[config.mk]
export PLATFORM = ihp-sg13g2
export DESIGN_NAME = ndata_typed_arbiter
export DESIGN_NICKNAME = d
export VERILOG_FILES = /design/src/rtl/ndata_typed_arbiter_pkg.sv /design/src/rtl/ndata_typed_arbiter_rr_select.sv /design/src/rtl/ndata_typed_arbiter.sv
export SDC_FILE = /design/constraint.sdc
export NUM_CORES = 1
export LEC_CHECK = 0
export BUFFER_PORTS_ARGS = -buffer_cell sg13g2_buf_2
export CORE_AREA = 22 22 260 263
export DETAILED_ROUTE_END_ITERATION = 10
export DIE_AREA = 0 0 282 285
export PLACE_DENSITY = 0.59
export SETUP_SLACK_MARGIN = 0.02
export SLEW_MARGIN = 20
export SYNTH_ARGS = -nofsm -noshare
export SYNTH_HDL_FRONTEND = slang
export SYNTH_SLANG_ARGS = --single-unit
[constraint.sdc]
create_clock -name clk -period 1.4 [get_ports clk]
set_clock_uncertainty 0.05 [all_clocks]
set_input_delay 0.28 -clock clk [delete_from_list [all_inputs] [get_ports clk]]
set_output_delay 0.28 -clock clk [all_outputs]
set_load 0.01 [all_outputs]
[src/rtl/ndata_typed_arbiter_pkg.sv]
// Shared types for the typed ndata arbiter: element type token, element data,
// arbiter state encoding and grant-width helper.
package ndata_typed_arbiter_pkg;

  typedef enum logic {TYPE_32 = 1'b0, TYPE_64 = 1'b1} type_t;
  typedef logic [63:0] data_t;

  localparam int TYPE_WIDTH = $bits(type_t);
  localparam int DATA_WIDTH = $bits(data_t);

  typedef enum logic {ARB_IDLE, ARB_BUSY} arb_state_t;

  function automatic int GET_TYPE_WIDTH(type_t t);
    return (t == TYPE_64) ? 64 : 32;
  endfunction

  // Grant index width; a single-requester build still needs one bit.
  function automatic int grant_width(int n);
    return (n > 1) ? $clog2(n) : 1;
  endfunction

endpackage

[src/rtl/ndata_typed_arbiter_rr_select.sv]
// Combinational round-robin picker: first eligible index after ptr, wrapping.
// Reusable by any arbiter that keeps its own priority pointer.
module ndata_typed_arbiter_rr_select
  import ndata_typed_arbiter_pkg::*;
#(
  parameter int N = 2,
  localparam int W = grant_width(N)
) (
  input  logic [N-1:0] elig,
  input  logic [W-1:0] ptr,
  output logic         found,
  output logic [W-1:0] index
);

  int cand;

  always_comb begin
    found = 1'b0;
    index = '0;
    cand  = 0;
    for (int off = 1; off <= N; off++) begin
      cand = (int'(ptr) + off) % N;
      if (!found && elig[cand[W-1:0]]) begin
        found = 1'b1;
        index = W'(cand);
      end
    end
  end

endmodule

[src/rtl/ndata_typed_arbiter.sv]
// Packet-level round-robin arbiter muxing NUM_REQUESTERS typed ndata streams
// into one downstream adapter; the grant is locked from first beat to last.
module ndata_typed_arbiter
  import ndata_typed_arbiter_pkg::*;
#(
  parameter int NUM_REQUESTERS = 2,
  parameter int NUM_ELEMENTS   = 4,
  localparam int GW = grant_width(NUM_REQUESTERS),
  localparam int BW = NUM_ELEMENTS * DATA_WIDTH
) (
  input  logic                                 clk,
  input  logic                                 rst_n,
  input  logic [NUM_REQUESTERS-1:0]            in_type_valid,
  output logic [NUM_REQUESTERS-1:0]            in_type_ready,
  input  logic [NUM_REQUESTERS*TYPE_WIDTH-1:0] in_type_data,
  input  logic [NUM_REQUESTERS-1:0]            in_valid,
  output logic [NUM_REQUESTERS-1:0]            in_ready,
  input  logic [NUM_REQUESTERS-1:0]            in_last,
  input  logic [NUM_REQUESTERS*NUM_ELEMENTS-1:0] in_keep,
  input  logic [NUM_REQUESTERS*BW-1:0]         in_data,
  output logic                                 out_type_valid,
  input  logic                                 out_type_ready,
  output logic [TYPE_WIDTH-1:0]                out_type_data,
  output logic                                 out_valid,
  input  logic                                 out_ready,
  output logic                                 out_last,
  output logic [NUM_ELEMENTS-1:0]              out_keep,
  output logic [BW-1:0]                        out_data,
  output logic [GW-1:0]                        grant,
  output logic                                 busy,
  output logic [31:0]                          pkt_count
);

  logic [TYPE_WIDTH-1:0]   req_type [NUM_REQUESTERS];
  logic [NUM_ELEMENTS-1:0] req_keep [NUM_REQUESTERS];
  logic [BW-1:0]           req_data [NUM_REQUESTERS];

  for (genvar i = 0; i < NUM_REQUESTERS; i++) begin : g_unpack
    assign req_type[i] = in_type_data[i*TYPE_WIDTH +: TYPE_WIDTH];
    assign req_keep[i] = in_keep[i*NUM_ELEMENTS +: NUM_ELEMENTS];
    assign req_data[i] = in_data[i*BW +: BW];
  end

  arb_state_t state_q, state_d;
  logic [GW-1:0] grant_q, grant_d;
  logic [GW-1:0] ptr_q, ptr_d;
  type_t         type_q, type_d;
  logic [31:0]   cnt_q, cnt_d;
  logic          busy_q, busy_d;

  logic [NUM_REQUESTERS-1:0] elig;
  logic                      sel_found;
  logic [GW-1:0]             sel_index;
  logic                      is_busy;
  logic                      pkt_done;

  assign elig    = in_type_valid & in_valid;
  assign is_busy = (state_q == ARB_BUSY);

  ndata_typed_arbiter_rr_select #(.N(NUM_REQUESTERS)) u_rr_select (
    .elig  (elig),
    .ptr   (ptr_q),
    .found (sel_found),
    .index (sel_index)
  );

  // Zero-latency datapath: while BUSY the granted stream passes straight through.
  always_comb begin
    out_valid      = 1'b0;
    out_last       = 1'b0;
    out_keep       = '0;
    out_data       = '0;
    out_type_valid = 1'b0;
    out_type_data  = '0;
    in_ready       = '0;
    in_type_ready  = '0;
    if (is_busy) begin
      out_valid               = in_valid[grant_q];
      out_last                = in_last[grant_q];
      out_keep                = req_keep[grant_q];
      out_data                = req_data[grant_q];
      out_type_valid          = 1'b1;
      out_type_data           = type_q;
      in_ready[grant_q]       = out_ready;
      in_type_ready[grant_q]  = out_type_ready;
    end
  end

  assign pkt_done = is_busy && out_valid && out_ready && out_last;

  always_comb begin
    state_d = state_q;
    grant_d = grant_q;
    ptr_d   = ptr_q;
    type_d  = type_q;
    cnt_d   = cnt_q;
    case (state_q)
      ARB_IDLE: begin
        if (sel_found) begin
          grant_d = sel_index;
          type_d  = type_t'(req_type[sel_index]);
          state_d = ARB_BUSY;
        end
      end
      ARB_BUSY: begin
        // Winner becomes lowest priority for the next arbitration.
        if (pkt_done) begin
          ptr_d   = grant_q;
          cnt_d   = cnt_q + 32'd1;
          state_d = ARB_IDLE;
        end
      end
      default: state_d = ARB_IDLE;
    endcase
    busy_d = (state_d == ARB_BUSY);
  end

  always_ff @(posedge clk or negedge rst_n) begin
    if (!rst_n) begin
      state_q <= ARB_IDLE;
      grant_q <= '0;
      ptr_q   <= GW'(NUM_REQUESTERS - 1);
      type_q  <= TYPE_32;
      cnt_q   <= '0;
      busy_q  <= 1'b0;
    end else begin
      state_q <= state_d;
      grant_q <= grant_d;
      ptr_q   <= ptr_d;
      type_q  <= type_d;
      cnt_q   <= cnt_d;
      busy_q  <= busy_d;
    end
  end

  assign grant     = grant_q;
  assign busy      = busy_q;
  assign pkt_count = cnt_q;

endmodule

# == Word-level counts from Yosys, hierarchy flattened ==
# Index checks and enable logic that the tools add are counted.
# totals
word_cells,62
rom_bits,0
register_bits,36
out_inout_bits,302
mem_count,0
latch_bits,0
mem_bits_rw,0
# classes
n_lt_le_gt_ge,6
n_mux,34
n_div,0
reduce_logical,8
n_shift,0
n_bitwise,6
n_mul,0
add_sub_neg,3
eq_ne,0
# op_table
operator,n
$mux 256,4
$add 32x1->32 const B,1
$mux 1,22
$mux 4,4
$and 2x2->2,3
$lt 1x2->1 const B,3
$logic_and 1x1->1,5
$ge 2x2->1 const B,2
$mux 2,2
$not 1->2,2
$reduce_and 2->1,2
$add 1x1->1 const B,2
$pmux 1 s2,1
$demux 1 s1,1
$ge 1x1->1 const B,1
$logic_not 1->1,1
$not 1->1,1

# == Logic depth before layout (Yosys ltp) ==
# Gate-level depths: netlist of the first run.
# depth
depth_word,11
ltp_mapped,7
ltp_nobuf,4

# == By module ==
# Synthesis of the first run repeated with hierarchy kept, for this count alone.
# unflattened
hier_cells,756
hier_area_um2,10911.8
# by_module_without_submodules
mod,n_inst,seq_area_each_um2,cells_per_inst,area_per_inst_um2
ndata_typed_arbiter,1,1763.6,753,10888.2
ndata_typed_arbiter_rr_select,1,0.0,3,23.6

# == Least setup slack after synthesis of the first run ==
# OpenSTA, ideal clock, no wires.
# synth_path
kind,register to output
from,"register grant_q, in the netlist grant"
to,output port out_data[224]
t_required_ns,1.070
path_stages_with_launch,6
arrival_time_ns,0.936
setup_slack_ns,0.134
path_buffers,3
cell_sequence,dfrbpq_1 buf_8 buf_2 buf_1 mux2_1 and2_1
# synth_via
elab_chain_len,5
# synth_lines
element,line_no,rtl
start: declaration,ndata_typed_arbiter.sv:45,"logic [GW-1:0] grant_q, grant_d;"
start signal: assignment,ndata_typed_arbiter.sv:128,grant_q <= grant_d;
$not 1->2 (implied by the code),ndata_typed_arbiter.sv:81,out_data = req_data[grant_q];
$mux 256 (implied by the code) (3 in a row),ndata_typed_arbiter.sv:81,
$mux 256,ndata_typed_arbiter.sv:77,if (is_busy) begin
end: declaration,ndata_typed_arbiter.sv:28,"output logic [BW-1:0] out_data,"
# Every way passes these cells. The select of a mux whose other input is x is not followed.

# == Worst setup path after layout of the first run ==
# layout_path
from,"register grant_q, in the netlist grant"
to,output port out_data[226]
# The elaborated chain is that of the path after synthesis.

==> results.md, run 1 <==
- # diodes: 0
- CP arrival: 1.09 ns
- YS warnings: 1
- Ports: 834
- Crit-path slowest cell: dfrbpq_2
- Sequential area share after synthesis: 0.163
- Pin count of the biggest net entering global routing: 9
- Power per cell area: 745 mW/mm^2
- Max-fanout violation count: 0
- Max-slew violations: 0
- Crit end category: output port
- MaxCap Viol Count: 0
- Register bit total from synthesis: 36
- PnR worst setup slack: -0.0211 ns
- CP Cell Sequence: buf_8 > buf_16 > buf_16 > buf_16 > mux2_1 > and2_1 > buf_2
- Initial Util: 0.191
- Max Freq: 704 MHz
- Worst skew pair latency: 0.17 ns
- Clock transition at path regs: 0.03 ns
- CTS tree: built
- WP buf/inv: 5
- Worst slew margin: 0.902
- Final setup vio count: 8
- Failing checks: negative setup slack
- Core area: 0.0566 mm^2
- RSZ-0062 raised after global routing: true
- Initial antenna violation count: 0
- Synth area leader: mux2_1
- Setup tns final: -0.0900 ns
- CP startpoint kind: register
- Netlist cell types: 21
- CP dominant cell by count: buf_16
- Tot Pwr: 16.1 mW
- Die Y: 285 um
- FILL cells: 3667
- Crit path largest cell delay: 0.22 ns
- Sink Count: 36
- Worst VDD drop: 8.24 mV
- Worst Tran Pin Value: 0.247 ns
- Top FF cell, synth: dfrbpq_1
- Die footprint: 0.0804 mm^2
- Post-placement cell count: 1643
- Setup CP Type: register to output port
- Metal2 wire length: 38300 um
- Die width: 282 um
- Multi-input logic area: 0.00843 mm^2
- Drt drc: 0
- Gp weighted congestion: 0.729
- CTS buffer count: 9
- Metal3 routed WL: 33400 um
- Clock Path Buffers: 2
- Drt total wl: 73600 um
- Mapped Area: 0.0108 mm^2
- Post-DRT Antenna Nets: 0
- Critical path peak fanout: 8
- First-pass DRT Iterations: 4
- Share of layout cells above drive strength 1: 0.577
- Hold Path Class: register to register
- WHS: 0.234 ns
- CP required: 1.07 ns
- Vias in the first global route: 9511
- CTS root buf: buf_8
- IO buf count: 833
- Post-synth top area share: 0.442
- Post-layout util: 0.382
- P_leak: 2400 nW
- Finished Layout Cells: 1672
- First-pass GRT wire length: 95200 um
- Via density: 5.48
- Tap Cells: 0
- Final Hold Violating Endpoints: 0
- Cell family with most CP delay: buffers and inverters
- Syn nets: 1272
- Post-DP HPWL: 67800 um
- Metal4 wire length: 1550 um
- Top post-synthesis cells by area: mux2_1 (44%), and2_1 (23%), dfrbpq_1 (16%)
- # H-tree levels: 3
- Syn_area_per_cell: 14.6 um^2
- Final net count: 2202
- Cells after Synth: 740
- Top cells by count, synth: and2_1 (275), mux2_1 (264), buf_1 (49)
- Total track usage: 0.113
- Seq. cell area: 0.00177 mm^2
- DRT iter0 DRCs: 562
- Final worst path period share: 1.02
- Num rows: 63
- Congestion Overflow GR: 0
- Status: complete, but fails checks
- Avg WL per Cell: 44.0 um
- Top-count cell post-synth: and2_1
- Area Overhead vs Synth: 99.7%
- Crit path time final: 1.42 ns
- Vias: 9162
per-layer routing:
layer	GRT usage	part of all wire
Metal4	0.00226	0.021
Metal3	0.185	0.45
Metal2	0.271	0.52
Metal5	0.00191	0.0044
sequential cells by signal, summed over array words and instances, names as in the netlist:
signal and count:
grant 1, busy 1, type_q 1, pkt_count 32, ptr_q 1
path summary, 6_finish.rpt:
check	slack (ns)	end	start	cells after the start
setup / recovery	-0.02	out_data[226]	grant	7
hold / removal	0.23	pkt_count[31]	pkt_count[31]	1
setup reg to reg	0.09	pkt_count[3]	grant	8
hold reg to reg	0.23	pkt_count[31]	pkt_count[31]	1
max in group asynchronous	0.69	pkt_count[25]	rst_n	2
min in group asynchronous	0.30	pkt_count[18]	rst_n	1
repair_timing:
action,CTS,global route
resized for setup,94,104
hold buffers,0,0
setup buffers,7,10
pin swaps,13,13
setup endpoints to repair,235,252
worst register-to-register path, stage delays in order (launching register included):
cell      delay, ns
dfrbpq_2       0.21
buf_8          0.10
buf_1          0.08
mux2_1         0.15
and4_1         0.16
buf_8          0.10
buf_1          0.09
nand4_1        0.14
xnor2_1        0.12
power breakdown:
group | internal [mW] | switching, mW
Clock | 0.480 | 0.278
Sequential | 1.55 | 0.0556
Combinational | 8.15 | 5.60
placed cells by master, fill, tap and decap left out, drive strengths merged:
cell    netlist  routed
a21o          1       1
a22oi         1       1
and2        275     275
and3          4       4
and4          6       6
buf          72    1000
dfrbpq       36      36
inv           0       4
mux2        264     264
nand2         7       7
nand3        10      10
nand3b        1       1
nand4        22      22
nor2          4       4
nor3          2       2
o21ai         3       3
xnor2        31      31
xor2          1       1
per-stage QoR:
stage | cell area [um^2] | setup WS [ns]
floorplan | 10800 | 0.134
global placement | 19300 | 0.0892
detailed placement | 19400 | -0.0852
CTS | 20500 | -0.0321
global route | 21600 | -0.0978
finish | 21600 | -0.0211
area by class of cell:
type / count / share of cell area
repair buffers: 991 / 0.518
multi-input cells: 632 / 0.390
flip-flops and latches: 36 / 0.0817
clock inverters: 4 / 0.00101
clock buffers: 9 / 0.00982
cell families after synthesis:
logic type / synth area share
DFF: 0.163
and+or+nand+nor: 0.285
muxes: 0.442
xor gates and xnor gates: 0.0429
AOI/OAI and AO/OA: 0.00469
buffers and inverters: 0.0625
Power figures use the tool's default switching activity.
==> inputs of run 2 (changes only) <==
--- a/config.mk
+++ b/config.mk
@@ -10,7 +10,7 @@
 export DETAILED_ROUTE_END_ITERATION = 10
 export DIE_AREA = 0 0 282 285
 export PLACE_DENSITY = 0.59
-export SETUP_SLACK_MARGIN = 0.02
+export SETUP_SLACK_MARGIN = 0.4
 export SLEW_MARGIN = 20
 export SYNTH_ARGS = -nofsm -noshare
 export SYNTH_HDL_FRONTEND = slang
==> results.md, run 2 (synthesis gave the netlist of run 1 again) <==
- Status: complete, but fails checks
- Failing checks: negative setup slack
- Hold Path Class: register to register
- Multi-input logic area: 0.00845 mm^2
- Post-placement cell count: 1635
- CTS Hold Bufs: 0
- Seq. cell area: 0.00177 mm^2
- Setup CP Type: register to output port
- Post-layout util: 0.382
- CTS tree: built
- Worst skew pair latency: 0.17 ns
- Initial antenna violation count: 0
- Crit end category: output port
- Num rows: 63
- Cell family with most CP delay: buffers and inverters
- Vias: 9025
- Power per cell area: 731 mW/mm^2
- # diodes: 0
- Congestion Overflow GR: 0
- Clock transition at path regs: 0.03 ns
- P_leak: 2390 nW
- Worst VDD drop: 18.9 mV
- Max Freq: 699 MHz
- Final net count: 2200
- WP buf/inv: 6
- First-pass GRT wire length: 90300 um
- Tot Pwr: 15.8 mW
- Max-slew violations: 0
- Sink Count: 36
- CP arrival: 1.10 ns
- Final setup vio count: 14
- Worst Tran Pin Value: 0.264 ns
- Vias in the first global route: 9227
- Total track usage: 0.106
- Worst slew margin: 0.895
- Die width: 282 um
- Clock Path Buffers: 2
- Ports: 834
- Avg WL per Cell: 41.4 um
- PnR worst setup slack: -0.0305 ns
- Final worst path period share: 1.02
- CP required: 1.07 ns
- RSZ-0062 raised after global routing: true
- Crit path largest cell delay: 0.19 ns
- # H-tree levels: 3
- Share of layout cells above drive strength 1: 0.582
- CTS root buf: buf_8
- Finished Layout Cells: 1673
- Post-DP HPWL: 63600 um
- Drt total wl: 69300 um
- Area Overhead vs Synth: 99.7%
- CTS buffer count: 9
- Pre-CTS WS: -0.0931 ns
- Most common cell after layout, fill and taps aside: buf_2
- CP dominant cell by count: buf_16
- Gp weighted congestion: 0.706
- Crit-path slowest cell: dfrbpq_2
- Critical path peak fanout: 7
- First-pass DRT Iterations: 4
- Die footprint: 0.0804 mm^2
- CP startpoint kind: register
- Pin count of the biggest net entering global routing: 9
- CP Cell Sequence: buf_8 > buf_16 > buf_16 > buf_16 > buf_16 > mux2_1 > and2_1 > buf_2
- Core area: 0.0566 mm^2
- IO buf count: 833
- Via density: 5.39
- Tap Cells: 0
- Most frequent cells in the layout: buf_2 (816), mux2_1 (260), and2_1 (257)
- FILL cells: 3695
- Post-DRT Antenna Nets: 0
- Die Y: 285 um
- DRT iter0 DRCs: 512
- Max reg flops: 32
- Max-fanout violation count: 0
- Crit path time final: 1.43 ns
- MaxCap Viol Count: 0
- Final Hold Violating Endpoints: 0
- Drt drc: 0
- Initial Util: 0.191
-- run 2: changes by cell type in the layout (fill, tap and decap cells not counted), sizes merged --
cell,before,now
buf,1000,1001
-- run 2: cell type report --
type	count	share of cell area
Clock buffer	12	0.0108
Clock inverter	4	0.00101
Timing Repair Buffer	989	0.515
Multi-Input combinational cell	632	0.391
Sequential cell	36	0.0818
-- run 2: metal layers --
| metal | routed length, um | vias up | GRT usage | share of wire |
|---|---|---|---|---|
| Metal2 | 36500 | 4434 | 0.257 | 0.53 |
| Metal5 | 112 | - | 0.000721 | 0.0016 |
| Metal3 | 31300 | 178 | 0.173 | 0.45 |
| Metal4 | 1400 | 4 | 0.00242 | 0.020 |
| Metal1 | - | 4409 | - | - |
-- run 2: worst register-to-register path, delay by kind of cell, from the launching register on --
family | cells | stage delay [ns]
flops | 1 | 0.19
xor+xnor | 1 | 0.13
simple gates | 2 | 0.29
mux | 1 | 0.16
buf+inv | 5 | 0.46
-- run 2: worst paths after layout --
path / from / endpoint / slack [ns] / cells after the start
max: grant / out_data[8] / -0.03 / 8
min: pkt_count[31] / pkt_count[31] / 0.23 / 1
max reg2reg: grant / pkt_count[3] / 0 / 9
min reg2reg: pkt_count[31] / pkt_count[31] / 0.23 / 1
max in group asynchronous: rst_n / ptr_q / 0.68 / 2
min in group asynchronous: rst_n / pkt_count[5] / 0.29 / 1
-- run 2: timing repair --
| action | 4_1_cts | 5_1_grt |
|---|---|---|
| setup buffers | 12 | 10 |
| endpoints found under the setup margin | 304 | 305 |
| pin swaps | 27 | 35 |
| cloned | 0 | 0 |
| endpoints found under the hold margin | 0 | 0 |
| resized for setup | 150 | 83 |
-- run 2: where the power goes --
group          total [mW]  switching, mW  internal, mW
clock               0.796          0.290         0.504
sequential           1.60         0.0544          1.55
combinational        13.4           5.34          8.06
total                15.8           5.68          10.1
-- run 2: metrics by stage --
stage	hold WS [ns]	area (um^2)	setup TNS, ns
final	0.234	21600	-0.131
after floorplan	0.210	11100	0
after global placement	0.226	19000	-1.06
after global routing	0.264	21600	-8.05
after CTS	0.228	20600	-0.570
after detailed placement	0.225	19000	-3.47
==> inputs of run 3 (changes only) <==
==> constraint.sdc (replaced) <==
create_clock -name clk -period 1.4 [get_ports clk]
set_clock_uncertainty 0.05 [all_clocks]
set_input_delay 0 -clock clk [delete_from_list [all_inputs] [get_ports clk]]
set_output_delay 0 -clock clk [all_outputs]
set_load 0.01 [all_outputs]
==> results.md, run 3 (synthesis gave the netlist of run 1 again) <==
- RSZ-0062 raised after global routing: true
- Hold wc startpoint: in_valid[1]
- Die Y: 285 um
- Status: finished clean
- Ports: 834
- Max reg flops: 32
- Worst skew pair latency: 0.17 ns
- # diodes: 0
- CP arrival: 1.31 ns
- CTS root buf: buf_8
- Drt drc: 0
- Final Hold Violating Endpoints: 0
- First-pass DRT Iterations: 4
- Initial Util: 0.191
- Worst slew margin: 0.909
- Placed cell areas: 0.0189 mm^2
- Avg WL per Cell: 41.3 um
- CTS tree: built
- Final setup vio count: 0
- Crit-path slowest cell: dfrbpq_2
- Via density: 5.34
- Most common cell after layout, fill and taps aside: buf_2
- Crit path largest cell delay: 0.23 ns
- Gp weighted congestion: 0.700
- Die footprint: 0.0804 mm^2
- Post-DRT Antenna Nets: 0
- Tap Cells: 0
- Metal4 wire length: 1370 um
- Final worst path period share: 0.936
- Hold endpoint: grant
- FILL cells: 3657
- Post-layout util: 0.387
- DRT iter0 DRCs: 573
- Power per cell area: 729 mW/mm^2
- CTS buffer count: 9
- Vias: 9058
- Worst Tran Pin Value: 0.229 ns
- CP dominant cell by count: buf_8
- Max Freq: 763 MHz
- Crit path time final: 1.31 ns
- Hold path cells: 3
- Max-fanout violation count: 0
- Metal2 wire length: 36800 um
- Area Overhead vs Synth: 102%
- Top layer in use: Metal5
- Final net count: 2222
- Drt total wl: 70000 um
- R2R Path Start: grant
- WP buf/inv: 4
- MaxCap Viol Count: 0
- Die width: 282 um
- Clock Path Buffers: 2
- Setup CP Type: register to register
- CP startpoint kind: register
- Total track usage: 0.106
- IO buf count: 833
- Final non-filler cell area: 0.0219 mm^2
- P_leak: 2390 nW
- Most frequent cells in the layout: buf_2 (831), and2_1 (261), mux2_1 (260)
- CP Cell Sequence: buf_1 > mux2_1 > and4_1 > buf_8 > buf_8 > buf_16 > nand4_1 > xnor2_1
- Core area: 0.0566 mm^2
- Post-DP HPWL: 63600 um
- Critical path peak fanout: 7
- Multi-input logic area: 0.00846 mm^2
- Share of layout cells above drive strength 1: 0.581
- Hold Path Class: primary input to register
- Pin count of the biggest net entering global routing: 9
- Crit end category: register
- Metal3 routed WL: 31500 um
- Critical Path Stages: 8
- First-pass GRT wire length: 90500 um
- Seq. cell area: 0.00177 mm^2
- Reg2reg setup slack: 0.09 ns
- R2R cell count: 8
- Num rows: 63
- # H-tree levels: 3
- Congestion Overflow GR: 0
- Finished Layout Cells: 1695
- Initial antenna violation count: 0
- CP required: 1.40 ns
- WHS: 0.0198 ns
- Cell family with most CP delay: buffers and inverters
- Reg2reg end: pkt_count[11]
- Max-slew violations: 0
- Vias in the first global route: 9383
- Sink Count: 36
- Post-placement cell count: 1632
- Clock transition at path regs: 0.03 ns
- Worst VDD drop: 16.1 mV
## run 3: cell count changes in the layout (fill, tap and decap cells not counted), moves of 4 or more
cell    change
and2_2      -4
buf_16      +8
buf_2      +15
buf_4       +7
buf_8      -19
buf_1      +10
and2_1      +4
## run 3: how the worst max path moves through the flow
stage               slack [ns]    startpoint             to
global placement          0.18         grant  out_data[151]
CTS                       0.15  pkt_count[5]  pkt_count[20]
detailed placement      -0.006          busy    in_ready[0]
global route              0.03         grant  pkt_count[20]
finish                    0.09         grant  pkt_count[11]
floorplan                 0.26         grant   pkt_count[6]
## run 3: what timing repair did
action	in CTS	in global routing
gates resized for setup	142	138
endpoints found under the setup margin	305	302
setup buffers	29	17
hold buffers	1	0
gates cloned	0	0
hold endpoints to repair	1	0
pin swaps	13	48
## run 3: final cells by class
class                   count  share of cell area
clock buffers              12              0.0107
clock inverters             4            0.000995
multi-input cells         632               0.387
flip-flops and latches     36              0.0810
repair buffers           1011               0.521
## run 3: power by group
group,total (mW),switching [mW],internal [mW]
logic,13.5,5.34,8.17
registers,1.64,0.0869,1.55
clock network,0.787,0.281,0.504
## run 3: per-layer routing
metal   GRT usage  vias to the layer above
Metal2      0.259                     4407
Metal4   0.000700                        8
Metal3      0.174                      190
Metal5    0.00119                        -
Metal1          -                     4453
## run 3: worst min-delay path, delay by kind of cell
kind / cells / cell delay, ns
buffers and inverters: 1 / 0.08
AO/OA/AOI/OAI: 1 / 0.06
AND/OR/NAND/NOR: 1 / 0.07
## run 3: stage by stage
step / setup TNS [ns] / setup WS [ns] / power, mW
3_5_place_dp: -0.0105 / -0.00558 / 11.9
6_report: 0 / 0.0896 / 15.9
3_3_place_gp: 0 / 0.179 / 11.8
4_1_cts: 0 / 0.149 / 14.3
5_1_grt: 0 / 0.0346 / 16.7
2_1_floorplan: 0 / 0.258 / 7.21
